## src/rtl/cpu_eu_gen.sv

```systemverilog
// Parametrised execution unit: register file, ALU, PC, IR, flags and address mux.
// Define CPU_EU_GEN_R0_ZERO_EN to hard-wire reg[0] to zero.

module cpu_eu_gen_reg #(
  parameter int DW = 16
) (
  input  logic          clk,
  input  logic          reset,
  input  logic          we,
  input  logic [DW-1:0] d,
  output logic [DW-1:0] q
);
  always_ff @(posedge clk or negedge reset)
    if (!reset)  q <= '0;
    else if (we) q <= d;
endmodule

module cpu_eu_gen #(
  parameter int DW = 16,
  parameter int RA = 3
) (
  input  logic          clk,
  input  logic          reset,
  input  logic [DW-1:0] din,
  input  logic          adr_sel,
  input  logic          s_sel,
  input  logic          reg_w_en,
  input  logic          flag_ld,
  input  logic          ir_ld,
  input  logic          pc_ld,
  input  logic          pc_rel,
  input  logic          pc_inc,
  output logic [DW-1:0] address,
  output logic [DW-1:0] dout,
  output logic [DW-1:0] ir_out,
  output logic          n,
  output logic          z,
  output logic          c,
  output logic          v
);
  localparam int NREG = 1 << RA;
  localparam int MSB  = DW - 1;

  typedef struct packed {
    logic n;
    logic z;
    logic c;
    logic v;
  } flags_t;

  logic [DW-1:0]            ir, pc;
  logic [NREG-1:0][DW-1:0]  rf;
  logic [3:0]               op;
  logic [RA-1:0]            w_idx, r_idx, s_idx;
  logic [DW-1:0]            a, b, res;
  logic                     cy, ov;
  flags_t                   flg, flg_nxt;

  assign op    = ir[DW-1:DW-4];
  assign w_idx = ir[3*RA-1:2*RA];
  assign r_idx = ir[2*RA-1:RA];
  assign s_idx = ir[RA-1:0];

  assign a = rf[r_idx];
  assign b = s_sel ? din : rf[s_idx];

  // Register file: one clocked cell per entry, combinational read via rf.
  for (genvar g = 0; g < NREG; g++) begin : g_rf
`ifdef CPU_EU_GEN_R0_ZERO_EN
    if (g == 0) begin : g_zero
      assign rf[g] = '0;
    end else begin : g_cell
      cpu_eu_gen_reg #(.DW(DW)) u_reg (
        .clk   (clk),
        .reset (reset),
        .we    (reg_w_en && (w_idx == RA'(g))),
        .d     (res),
        .q     (rf[g])
      );
    end
`else
    cpu_eu_gen_reg #(.DW(DW)) u_reg (
      .clk   (clk),
      .reset (reset),
      .we    (reg_w_en && (w_idx == RA'(g))),
      .d     (res),
      .q     (rf[g])
    );
`endif
  end

  // ALU; carry on sub/dec is the unsigned borrow taken from bit DW.
  always_comb begin
    res = '0;
    cy  = 1'b0;
    ov  = 1'b0;
    case (op)
      4'h0: res = a;
      4'h1: res = b;
      4'h2: begin
        {cy, res} = {1'b0, a} + {1'b0, b};
        ov = (a[MSB] == b[MSB]) && (res[MSB] != a[MSB]);
      end
      4'h3: begin
        {cy, res} = {1'b0, a} - {1'b0, b};
        ov = (a[MSB] != b[MSB]) && (res[MSB] != a[MSB]);
      end
      4'h4: begin
        {cy, res} = {1'b0, a} + (DW+1)'(1);
        ov = !a[MSB] && res[MSB];
      end
      4'h5: begin
        {cy, res} = {1'b0, a} - (DW+1)'(1);
        ov = a[MSB] && !res[MSB];
      end
      4'h6: res = a & b;
      4'h7: res = a | b;
      4'h8: res = a ^ b;
      4'h9: res = ~a;
      4'hA: begin res = {a[DW-2:0], 1'b0};     cy = a[MSB]; end
      4'hB: begin res = {1'b0, a[DW-1:1]};     cy = a[0];   end
      4'hC: begin res = {a[MSB], a[DW-1:1]};   cy = a[0];   end
      4'hD: begin res = {a[DW-2:0], a[MSB]};   cy = a[MSB]; end
      4'hE: begin res = {a[0], a[DW-1:1]};     cy = a[0];   end
      default: res = '0;
    endcase
  end

  assign dout    = res;
  assign address = adr_sel ? a : pc;
  assign ir_out  = ir;

  assign flg_nxt = '{n: res[MSB], z: (res == '0), c: cy, v: ov};

  always_ff @(posedge clk or negedge reset)
    if (!reset)       flg <= '0;
    else if (flag_ld) flg <= flg_nxt;

  always_ff @(posedge clk or negedge reset)
    if (!reset)     ir <= '0;
    else if (ir_ld) ir <= din;

  always_ff @(posedge clk or negedge reset)
    if (!reset)       pc <= '0;
    else if (pc_ld)   pc <= dout;
    else if (pc_rel)  pc <= pc + {{(DW-8){ir[7]}}, ir[7:0]};
    else if (pc_inc)  pc <= pc + DW'(1);

  assign n = flg.n;
  assign z = flg.z;
  assign c = flg.c;
  assign v = flg.v;
endmodule

```

## config.mk

```make
export PLATFORM = ihp-sg13g2
export DESIGN_NAME = cpu_eu_gen
export DESIGN_NICKNAME = d
export VERILOG_FILES = /design/src/rtl/cpu_eu_gen.sv
export SDC_FILE = /design/constraint.sdc
export NUM_CORES = 1
export LEC_CHECK = 0
export BUFFER_PORTS_ARGS = -buffer_cell sg13g2_buf_2
export CORE_MARGIN = 25
export CORE_UTILIZATION = 45
export CTS_CLUSTER_SIZE = 8
export DETAILED_ROUTE_END_ITERATION = 8
export PLACE_DENSITY = 0.73
export SKIP_LAST_GASP = 1
export SYNTH_ARGS = -nofsm -noshare
export SYNTH_HDL_FRONTEND = slang
export SYNTH_SLANG_ARGS = --single-unit
export TNS_END_PERCENT = 5
```

## constraint.sdc

```tcl
create_clock -name clk -period 3.19 [get_ports clk]
set_input_delay 0.638 -clock clk [delete_from_list [all_inputs] [get_ports clk]]
set_output_delay 0.638 -clock clk [all_outputs]
set_load 0.01 [all_outputs]
```

* After elaboration in Yosys (flattened, before gate mapping)
Index checks and enable logic that the tools add are counted.
W data, S select, Z words.
** Cells by class
- $add $sub $neg :: 6
- Magnitude comparators :: 2
- Equality and inequality tests :: 25
- Multiplexer cells :: 12
- Bitwise logic cells :: 4
- Reduce and logical (&&, ||, !) cells :: 20
** Operator list (number)
- $pmux W16 S15 :: 1
- $mux W16 :: 7
- $bmux W16 S3 :: 2
- $eq A4 B4 Y1 const B :: 7
- $add A16 B1 Y17 const B :: 1
- $add A16 B16 Y17 :: 1
- $sub A16 B1 Y17 const B :: 1
- $sub A16 B16 Y17 :: 1
- $add A16 B1 Y16 const B :: 1
- $add A16 B16 Y16 :: 1
- $and A16 B16 Y16 :: 1
- $eq A4 B3 Y1 const B :: 4
- $logic_not A16 Y1 :: 1
- $not A16 Y16 :: 1
- $or A16 B16 Y16 :: 1
- $xor A16 B16 Y16 :: 1
- $eq A3 B3 Y1 const B :: 4
- $logic_and A1 B1 Y1 :: 12
- $eq A4 B2 Y1 const B :: 2
- $lt A3 B4 Y1 const B :: 2
- $eq A3 B2 Y1 const B :: 2
- $pmux W1 S6 :: 1
- $eq A4 B1 Y1 const B :: 1
- $logic_not A4 Y1 :: 1
- other kinds (9) :: 12
** Storage, ports and cells
- Bits in registers :: 164
- Bits of input ports :: 26
- Word-level logic and storage cells :: 83

* Longest topological paths before layout
Gate-level depths: netlist (run 1).
- Depth after elaboration :: 7
- Mapped depth :: 21
- Depth with buffers taken out :: 15

* Hierarchy
Synthesis (run 1) repeated with hierarchy kept, for this count alone.
** Unflattened totals
- Cells, all modules :: 1502
- Area, all modules :: 25160.4 um2
** Modules (own cells, without submodules)
- cpu_eu_gen :: times used 1, cells each 1230, area an instance 15754.5 um2
- cpu_eu_gen_reg :: times used 8, cells each 34, area an instance 1175.7 um2

* Worst setup path before layout (run 1)
Ideal clock, no wire load.
- Path type :: input to output
- Start :: input s_sel
- End :: output dout[15]
- Data arrival time :: 2.438 ns
- Setup slack :: 0.114 ns
- Cell stages on the path :: 17
- Buffers on the path :: 6
- Path through :: buf_2 > inv_1 > buf_4 > mux2_1 > buf_2 > a22oi_1 > nand4_1 > nand3_1 > buf_4 > a21oi_1 > nor4_2 > a21o_1 > a21oi_1 > o21ai_1 > nor2b_2 > buf_8 > buf_1
** RTL lines
- start, declared :: RTL line 26 : input logic s_sel,
- end, declared :: RTL line 34 : output logic [DW-1:0] dout,

* Worst setup path in the final report (run 1)
- Start :: register ir[2] (netlist: ir_out[2])
- End :: output dout[15]
** On the way
- Cells in the longest elaborated chain, start to end :: 5
** RTL lines
- start, declared :: RTL line 51 : logic [DW-1:0] ir, pc;
- start signal, assigned :: RTL line 141 : else if (ir_ld) ir <= din;
- $bmux W16 S3 (*) :: RTL line 65 : assign b = s_sel ? din : rf[s_idx];
- $mux W16 (implied by the code) (*) :: RTL line 65
- $mux W16 (*) :: RTL line 65
- $sub A16 B16 Y17 (tied with other cells) :: RTL line 105 : {cy, res} = {1'b0, a} - {1'b0, b};
- $pmux W16 S15 (*) :: RTL line 97 : case (op)
Every way passes the cells marked *; elsewhere a longest branch is shown, timed or not. The select of a mux whose other input is x is not followed.

==> results.yml, run 1 <==
clock_tree:
  htreeDepth: 5
  cts_buffers: 49
  clock_latency_ps: 380
  clock_tree.buffer_depth: 3
  cts_hold_buffers: 0
  cts_tree: "built"
  cts.sinks: 164
  clk_pin_slew_ps: 30
  root_buffer: "buf_8"
timing:
  tightestPinTransition_ps: 573
  fin_skew_ps: 17.0
  whs_ps: 300
  fin_ws_ps: -281
  fin_crit_sh_pct: 109
  setup_tns_ps: -2640
  slew_violations: 0
  rsz0062_at_grt: "yes"
  setup_viol: 16
  max_freq_mhz: 288
  drv_fanout: 1
  layout_min_cycle_time_ps: 3470
  max_slew_margin_pct: 77.2
  finalHoldViolCount: 0
detailed_routing:
  drc_errors: 0
  dr_total_vias: 14000
  wl_per_cell_um: 34.6
  first_iter_violations: 1213
  drt-total-wl_um: 66500
  ant_nets: 0
  first_pass_iters: 5
  viasPerCell: 7.27
floorplan:
  fp.coreArea_sq_mm: 0.0551
  rows: 62
  taps: 0
  fp.dieW_um: 286
  start_util_pct: 45.5
  ios: 78
  die_area_sq_mm: 0.0818
  die_h_um: 286
pwr:
  p_leak_nw: 1860
  ir_worst_vdd_v: 0.00717
  power_density_mw_per_mm2: 459
status:
  status: "finished with violations"
  violations: "max-fanout violations, negative setup slack"
yosys:
  synth.distinct_cells: 42
  synth_warnings: 1
  synth_area_per_cell_sq_um: 15.3
  syn_nets: 1662
  syn_area_sq_mm: 0.0251
  synth-seq-cells: 164
  ys_seq_area_share_pct: 32.0
  ys.flop_type: "dfrbpq_1"
  syn_inst: 1636
setup_path:
  critPathLaunchType: "register"
  slowest_stage: "mux4_1"
  cp_data_required_time_ps: 2550
  critPathMaxStageDelay_ps: 250
  arrival_ps: 2830
  crit_top_cell: "buf_2"
  worst-path-max-fanout: 6
  cp_top_family: "simple AND/OR/NAND/NOR gates"
  end_kind: "output pin"
  crit_type: "reg2out"
  worst-path-buf-inv: 5
  cp_cell_sequence: "buf_8 > buf_4 > mux2_1 > mux4_1 > a21oi_2 > buf_2 > buf_2 > nor2_1 > o21ai_1 > nand3_1 > and3_1 > nor4_2 > a21o_1 > nand4_1 > o21ai_1 > nor2b_2 > buf_2"
run:
  drv_cap: 0
place:
  gp_congestion: 0.512
  place_inst: 1802
  dp_hpwl_um: 52000
  dpl_worst_slack_ps: -69.7
  port_buffers: 77
grt:
  grt_pass1_wl_um: 99400
  grt_pass1_vias: 13500
  overflow: 0
  antenna_found_initial: 0
  grt_usage_pct: 10.5
  grt_max_degree: 17
cells_and_area:
  layout_commonest_cell: "buf_1"
  final_cells: 1921
  drive_gt1_share_pct: 14.3
  area_growth_pct: 12.9
  nets: 1945
  antenna_cells: 0
  final_cell_mix: "buf_1 (299), dfrbpq_1 (159), mux2_1 (157), nor2_1 (149), nand2_1 (149)"
  fill_cells: 3087
hold_path:
  hp-class: "reg2reg"
where the power goes:
part / total (W) / internal (W) / switching (W)
sequential: 0.00450 / 0.00399 / 0.000502
clock: 0.00219 / 0.00149 / 0.000697
combinational: 0.00631 / 0.00278 / 0.00353
total: 0.0130 / 0.00826 / 0.00473
final cells by class:
cell class	instances	area (sq um)	share of cell area, %
flip-flops and latches	164	8040	28.4
multi-input cells	1203	14600	51.5
clock inverters	4	21.8	0.0769
inverters	47	285	1.01
clock buffers	49	1500	5.31
repair buffers	454	3880	13.7
sequential cells by signal, indices dropped and copies added (netlist names):
register / cells
g_rf.u_reg.q: 128
ir_out: 16
pc: 16
c: 1
n: 1
v: 1
z: 1
worst register-to-register path: cells and delay by family (launching register included):
kind | cells | stage delay, ps
compound gates | 5 | 830
flops | 1 | 240
buf+inv | 19 | 1350
simple gates | 3 | 290
mux | 3 | 480
layer usage:
| layer | up-vias | part of all wire (%) | global-route usage, % | wire length, um |
|---|---|---|---|---|
| Metal1 | 6503 | - | - | - |
| Metal2 | 6524 | 47 | 25.4 | 31300 |
| Metal3 | 884 | 41 | 15.8 | 27600 |
| Metal4 | 48 | 11 | 2.17 | 7250 |
| Metal5 | - | 0.43 | 0 | 288 |
path summary, 6_finish.rpt:
check / to / slack (ps) / startpoint / cells after the start
setup / recovery: dout[15] / -280 / ir_out[2] / 17
hold / removal: c / 300 / c / 2
setup reg to reg: pc[12] / -150 / ir_out[2] / 30
hold reg to reg: c / 300 / c / 2
max in group asynchronous: pc[14] / 1830 / reset / 4
min in group asynchronous: g_rf[1].u_reg.q[4] / 700 / reset / 2
stage by stage:
step / utilization (%) / cell area [sq um] / total power (W)
3_3_place_gp: 47.1 / 25900 / 0.0100
4_1_cts: 51.0 / 28100 / 0.0127
6_report: 51.4 / 28300 / 0.0130
5_1_grt: 51.4 / 28300 / 0.0137
3_5_place_dp: 47.1 / 25900 / 0.0102
2_1_floorplan: - / 25100 / 0.00852
cells in the mapped netlist, drive strengths merged (16+ instances only):
cell    number  share of area [%]
nor2       156                4.6
a221oi      38                2.2
a22oi       42                1.8
a21oi      113                4.2
nand3       45                1.6
nor2b       16               0.59
nand2b      29                1.0
inv         47                1.1
a21o        18               0.92
nand4       29                1.3
o21ai      128                4.6
mux4        55                8.4
buf        222                9.2
or2         24               0.87
xnor2       40                2.3
nor4        18                1.0
dfrbpq     164                 32
nor3        40                1.6
and2        43                1.6
mux2       164                 12
nand2      158                4.6
cell families (layout without fill, tap and decap cells):
family	after synthesis	count (layout)	synth area share (%)
xor gates and xnor gates	48	48	2.78
DFF	164	164	32.0
and+or+nand+nor	597	597	20.9
muxes	219	219	20.2
AOI/OAI and AO/OA	339	339	13.7
buffers and inverters	269	554	10.3
timing repair:
action | in CTS | in global routing
cloned | 0 | 0
endpoints found under the hold margin | 0 | 0
gates resized for setup | 62 | 19
pin swaps | 29 | 27
setup buffers | 50 | 18
endpoints found under the setup margin | 15 | 20
No activity file was read; power rests on OpenSTA's default activity.
==> run 2: changes to the inputs <==
- CTS_BUF_LIST: unset -> sg13g2_buf_16
- GPL_ROUTABILITY_DRIVEN: unset -> 0
==> run 2 against run 1 <==
Against the previous run: the run still ends with max-fanout violations, negative setup slack unresolved; critical path depth is 2 higher; die area unchanged; fmax rose by 3.1%; total power grew 7.3%; final cell count grew 0.78%; register-to-register slack barely moved; via count grew 1.0%; largest cell class unchanged; highest routed layer unchanged.
==> results.yml, run 2 (synthesized netlist as in run 1, its figures left out) <==
detailed_routing:
  drt-total-wl_um: 68300
  viasPerCell: 7.28
  drc_errors: 0
  wl_per_cell_um: 35.3
  dr_total_vias: 14100
  first_iter_violations: 1345
  ant_nets: 0
  first_pass_iters: 5
timing:
  rsz0062_at_grt: "yes"
  max_slew_margin_pct: 76.7
  slew_violations: 0
  fin_skew_ps: 16.2
  max_freq_mhz: 297
  finalHoldViolCount: 0
  tightestPinTransition_ps: 585
  fin_crit_sh_pct: 105
  fin_ws_ps: -175
  drv_fanout: 1
  setup_viol: 15
  layout_min_cycle_time_ps: 3360
cells_and_area:
  seq_area_sq_mm: 0.00804
  multi_input_area_sq_mm: 0.0146
  area_growth_pct: 16.6
  regMostFlops: "g_rf.u_reg.q"
  final_cell_mix: "buf_1 (315), dfrbpq_1 (159), mux2_1 (156), nor2_1 (150), nand2_1 (149)"
  final_core_util_pct: 53.1
  largest_register_ffs: 128
  antenna_cells: 0
  layout_commonest_cell: "buf_1"
  nets: 1960
  drive_gt1_share_pct: 14.4
  fill_cells: 2997
  final_area_sq_mm: 0.0292
floorplan:
  die_area_sq_mm: 0.0818
  taps: 0
  ios: 78
  fp.coreArea_sq_mm: 0.0551
  fp.dieW_um: 286
  rows: 62
  start_util_pct: 45.5
  die_h_um: 286
place:
  dp_hpwl_um: 52000
  port_buffers: 77
  dpl_worst_slack_ps: -69.7
  dpl_cell_area_sq_mm: 0.0259
pwr:
  power_frac_comb_pct: 45.7
  p_leak_nw: 1840
  power_density_mw_per_mm2: 477
  switchingPower_w: 0.00495
  ir_worst_vdd_v: 0.00800
  swShare_pct: 35.5
  seqPwrFrac_pct: 32.3
  clockPowerShare_pct: 22.0
  p_int_w: 0.00899
  power.total_w: 0.0139
clock_tree:
  clk_pin_slew_ps: 20
  cts.sinks: 164
  clock_latency_ps: 300
  clock_tree.buffer_depth: 3
  htreeDepth: 5
  cts_buffers: 49
  root_buffer: "buf_16"
  cts_tree: "built"
grt:
  antenna_found_initial: 0
  grt_pass1_wl_um: 101000
  grt_pass1_vias: 13400
  grt_usage_pct: 10.7
  grt_max_degree: 17
  overflow: 0
setup_path:
  worst-path-max-fanout: 6
  arrival_ps: 2730
  cp_cell_sequence: "buf_8 > buf_8 > mux4_1 > mux2_1 > o21ai_1 > buf_2 > buf_1 > o21ai_1 > a221oi_1 > buf_2 > nor2_1 > a221oi_1 > a221oi_1 > buf_4 > buf_1 > and2_1 > nor4_2 > inv_1 > buf_2"
  end_kind: "output pin"
  r2r-start: "ir_out[2]"
  reg2reg_to: "v"
  cp-endpoint: "dout[12]"
  r2r_setup_slack_ps: -140
  critPathMaxStageDelay_ps: 230
  crit_type: "reg2out"
  slowest_stage: "dfrbpq_2"
  cp_data_required_time_ps: 2550
  critPathLaunchType: "register"
  r2r_cells: 30
  crit_start: "ir_out[2]"
status:
  status: "finished with violations"
  violations: "max-fanout violations, negative setup slack"
hold_path:
  hp-class: "reg2reg"
run:
  drv_cap: 0
run 2: stage by stage:
stage,setup TNS [ps],hold slack [ps],cells
finish,-1770,297,1936
global route,-4520,320,1936
CTS,-450,297,1903
detailed placement,-290,288,1802
global placement,-149,284,1802
floorplan,0,272,1636
run 2: area by class of cell:
type,count,share of cell area (%)
Sequential cell,164,27.5
Clock buffer,49,7.60
Inverter,47,0.974
Multi-Input combinational cell,1203,50.0
Clock inverter,4,0.0744
Timing Repair Buffer,469,13.8
run 2: how the worst min path moves through the flow:
stage	startpoint	end	slack, ps	cells past startpoint
detailed placement	g_rf[4].u_reg.q[14]	g_rf[4].u_reg.q[14]	290	2
global placement	g_rf[4].u_reg.q[2]	g_rf[4].u_reg.q[2]	280	2
global route	c	c	320	2
finish	c	c	300	2
floorplan	g_rf[4].u_reg.q[12]	g_rf[4].u_reg.q[12]	270	2
CTS	g_rf[7].u_reg.q[1]	g_rf[7].u_reg.q[1]	300	2
run 2: critical path, delay by kind of cell (launching register included):
family,cells,cell delay [ps]
multiplexers,2,380
AND/OR/NAND/NOR,3,270
AO/OA/AOI/OAI,5,620
buffers and inverters,9,910
flip-flops,1,230
run 2: routing by layer:
layer | share of wire (%) | routed length [um] | track usage, %
Metal2 | 48 | 32500 | 26.2
Metal3 | 41 | 28200 | 15.8
Metal4 | 11 | 7470 | 1.89
Metal5 | 0.15 | 100 | 0
run 2: what timing repair did:
action                                  CTS  global route
endpoints found under the setup margin   15            18
resized for setup                        62            33
setup buffers                            49            36
pin swaps                                29            31
endpoints found under the hold margin     0             0
hold buffers                              0             0
run 2: power by group through the flow:
stage               Clock (W)  Sequential, W  Combinational (W)
floorplan                   0        0.00428            0.00424
global placement            0        0.00445            0.00557
detailed placement          0        0.00449            0.00569
CTS                   0.00307        0.00449            0.00603
global route          0.00316        0.00459            0.00683
finish                0.00307        0.00451            0.00637
==> run 3: changes to the inputs <==
--- a/config.mk
+++ b/config.mk
@@ -6,4 +6,5 @@
 export NUM_CORES = 1
 export LEC_CHECK = 0
+export ABC_AREA = 1
 export BUFFER_PORTS_ARGS = -buffer_cell sg13g2_buf_2
 export CORE_MARGIN = 25
==> constraint.sdc (replaced) <==
create_clock -name clk -period 3.19 [get_ports clk]
set_input_delay 0.638 -clock clk [delete_from_list [all_inputs] [get_ports clk]]
set_output_delay 0.638 -clock clk [all_outputs]
set_load 0.02 [all_outputs]
==> run 3 against run 2 <==
Against the previous run: the flow still finishes with violations (max-fanout violations, negative setup slack); final area down 2.2%; sequential cell count unchanged; area after synthesis down 5.9%; synthesized cell count up 17%; fmax down 5.7%.
==> results.yml, run 3 <==
grt:
  use_metal3_pct: 17.7
  grt_pass1_wl_um: 99800
  grt_usage_pct: 11.0
  grt_util_metal4_pct: 1.40
  overflow: 0
  grtUsagemetal2_pct: 25.7
  antenna_found_initial: 0
  grt_max_degree: 17
  grt_pass1_vias: 14600
  top_usage_layer: "Metal2"
setup_path:
  critPathMaxStageDelay_ps: 180
  arrival_ps: 2930
  slowest_stage: "dfrbpq_1"
  worst-path-max-fanout: 8
  r2r_setup_slack_ps: -340
  crit_type: "reg2out"
  crit_top_cell: "nand3_1"
  cp_data_required_time_ps: 2550
  end_kind: "output pin"
  critPathLaunchType: "register"
timing:
  tightestPinTransition_ps: 970
  whs_ps: 295
  max_freq_mhz: 280
  setup_viol: 25
  drv_fanout: 1
  fin_crit_sh_pct: 112
  rsz0062_at_grt: "yes"
  max_slew_margin_pct: 61.3
  setup_tns_ps: -7150
  finalHoldViolCount: 0
  fin_ws_ps: -380
  slew_violations: 0
  fin_skew_ps: 4.77
  layout_min_cycle_time_ps: 3570
cells_and_area:
  layout_commonest_cell: "buf_1"
  nets: 2393
  regMostFlops: "g_rf.u_reg.q"
  fill_cells: 2962
  final_cell_mix: "buf_1 (424), a21oi_1 (282), nand2_1 (240), o21ai_1 (228), nor2_1 (217)"
  drive_gt1_share_pct: 13.6
  area_growth_pct: 21.2
  largest_register_ffs: 128
  antenna_cells: 0
floorplan:
  fp.dieW_um: 279
  die_h_um: 279
  rows: 60
  die_area_sq_mm: 0.0778
  taps: 0
  fp.coreArea_sq_mm: 0.0518
  ios: 78
  start_util_pct: 45.5
detailed_routing:
  viasPerCell: 6.47
  dr_total_vias: 15300
  drt-total-wl_um: 65900
  ant_nets: 0
  first_iter_violations: 1330
  wl_per_cell_um: 27.8
  drc_errors: 0
  first_pass_iters: 5
pwr:
  ir_worst_vdd_v: 0.0124
  power_density_mw_per_mm2: 389
  seqPwrFrac_pct: 38.3
  power.total_w: 0.0111
  p_leak_nw: 1640
  clockPowerShare_pct: 27.8
  swShare_pct: 31.9
  switchingPower_w: 0.00355
  power_frac_comb_pct: 33.9
  p_int_w: 0.00756
yosys:
  synthTopCellsByCount: "a21oi_1 (282), nand2_1 (254), o21ai_1 (228)"
  synth.most_common_cell: "a21oi_1"
  ys_seq_area_share_pct: 34.1
  synth-seq-cells: 164
  ys_top_cells_by_area: "dfrbpq_1 (34%), a21oi_1 (11%), o21ai_1 (8.8%)"
  synth_top_area_share_pct: 34.1
  synth_top_cell_by_area: "dfrbpq_1"
  synth_warnings: 1
  syn_area_sq_mm: 0.0236
  synth.distinct_cells: 37
  syn_nets: 1942
  syn_inst: 1916
  synth_area_per_cell_sq_um: 12.3
  ys.flop_type: "dfrbpq_1"
place:
  port_buffers: 77
  dp_hpwl_um: 50200
  dpl_worst_slack_ps: -154
clock_tree:
  clock_latency_ps: 290
  clock_tree.buffer_depth: 3
  htreeDepth: 5
  cts_buffers: 49
  cts_hold_buffers: 0
  root_buffer: "buf_16"
  cts_tree: "built"
  clk_pin_slew_ps: 20
  cts.sinks: 164
run:
  drv_cap: 0
status:
  violations: "max-fanout violations, negative setup slack"
  status: "finished with violations"
hold_path:
  hp-class: "reg2reg"
run 3: final timing paths:
path                            startpoint                   to  cells past startpoint
worst max register to register   ir_out[2]  g_rf[1].u_reg.q[15]                     39
worst min register to register   ir_out[9]            ir_out[9]                      2
min in group asynchronous            reset   g_rf[1].u_reg.q[0]                      1
max in group asynchronous            reset  g_rf[4].u_reg.q[13]                      5
worst max-delay path             ir_out[2]             dout[14]                     28
worst min-delay path             ir_out[9]            ir_out[9]                      2
run 3: cells by family after synthesis:
group | Yosys count | share of synthesized area, %
DFF | 164 | 34.1
buffers and inverters | 379 | 14.3
and+or+nand+nor | 777 | 27.0
AOI/OAI and AO/OA | 569 | 22.7
xor gates and xnor gates | 11 | 0.677
muxes | 16 | 1.23
run 3: power groups by stage:
stage / registers, W / clock network (W) / logic, W
detailed placement: 0.00426 / 0 / 0.00337
floorplan: 0.00415 / 0 / 0.00234
global placement: 0.00424 / 0 / 0.00329
global route: 0.00432 / 0.00317 / 0.00415
finish: 0.00426 / 0.00309 / 0.00377
CTS: 0.00425 / 0.00308 / 0.00362
run 3: final cells by class:
type | instances | area, sq um | area share [%]
Clock inverter | 4 | 21.8 | 0.0761
Timing Repair Buffer | 564 | 4720 | 16.5
Sequential cell | 164 | 8040 | 28.1
Inverter | 215 | 1320 | 4.61
Clock buffer | 49 | 2220 | 7.77
Multi-Input combinational cell | 1373 | 12300 | 42.9
run 3: metrics by stage:
step                utilization [%]  std cells  area, sq um
global route                   55.2       2369        28600
detailed placement             49.0       2218        25400
finish                         55.2       2369        28600
floorplan                         -       1916        23600
global placement               49.0       2218        25400
CTS                            54.9       2365        28500
run 3: worst max-delay path, delay by kind of cell (launching register included):
kind / cells / cell delay, ps
AOI/OAI and AO/OA: 2 / 160
buffers and inverters: 8 / 760
DFF: 1 / 180
and+or+nand+nor: 18 / 1530
run 3: timing repair:
item	4_1_cts	5_1_grt
setup endpoints to repair	11	62
pin swaps	13	16
setup buffers	94	18
resized for setup	29	19
run 3: routing by layer:
| layer | part of all wire [%] | routed length, um |
|---|---|---|
| Metal2 | 46 | 30400 |
| Metal4 | 9.5 | 6280 |
| Metal3 | 44 | 28900 |
| Metal5 | 0.41 | 273 |
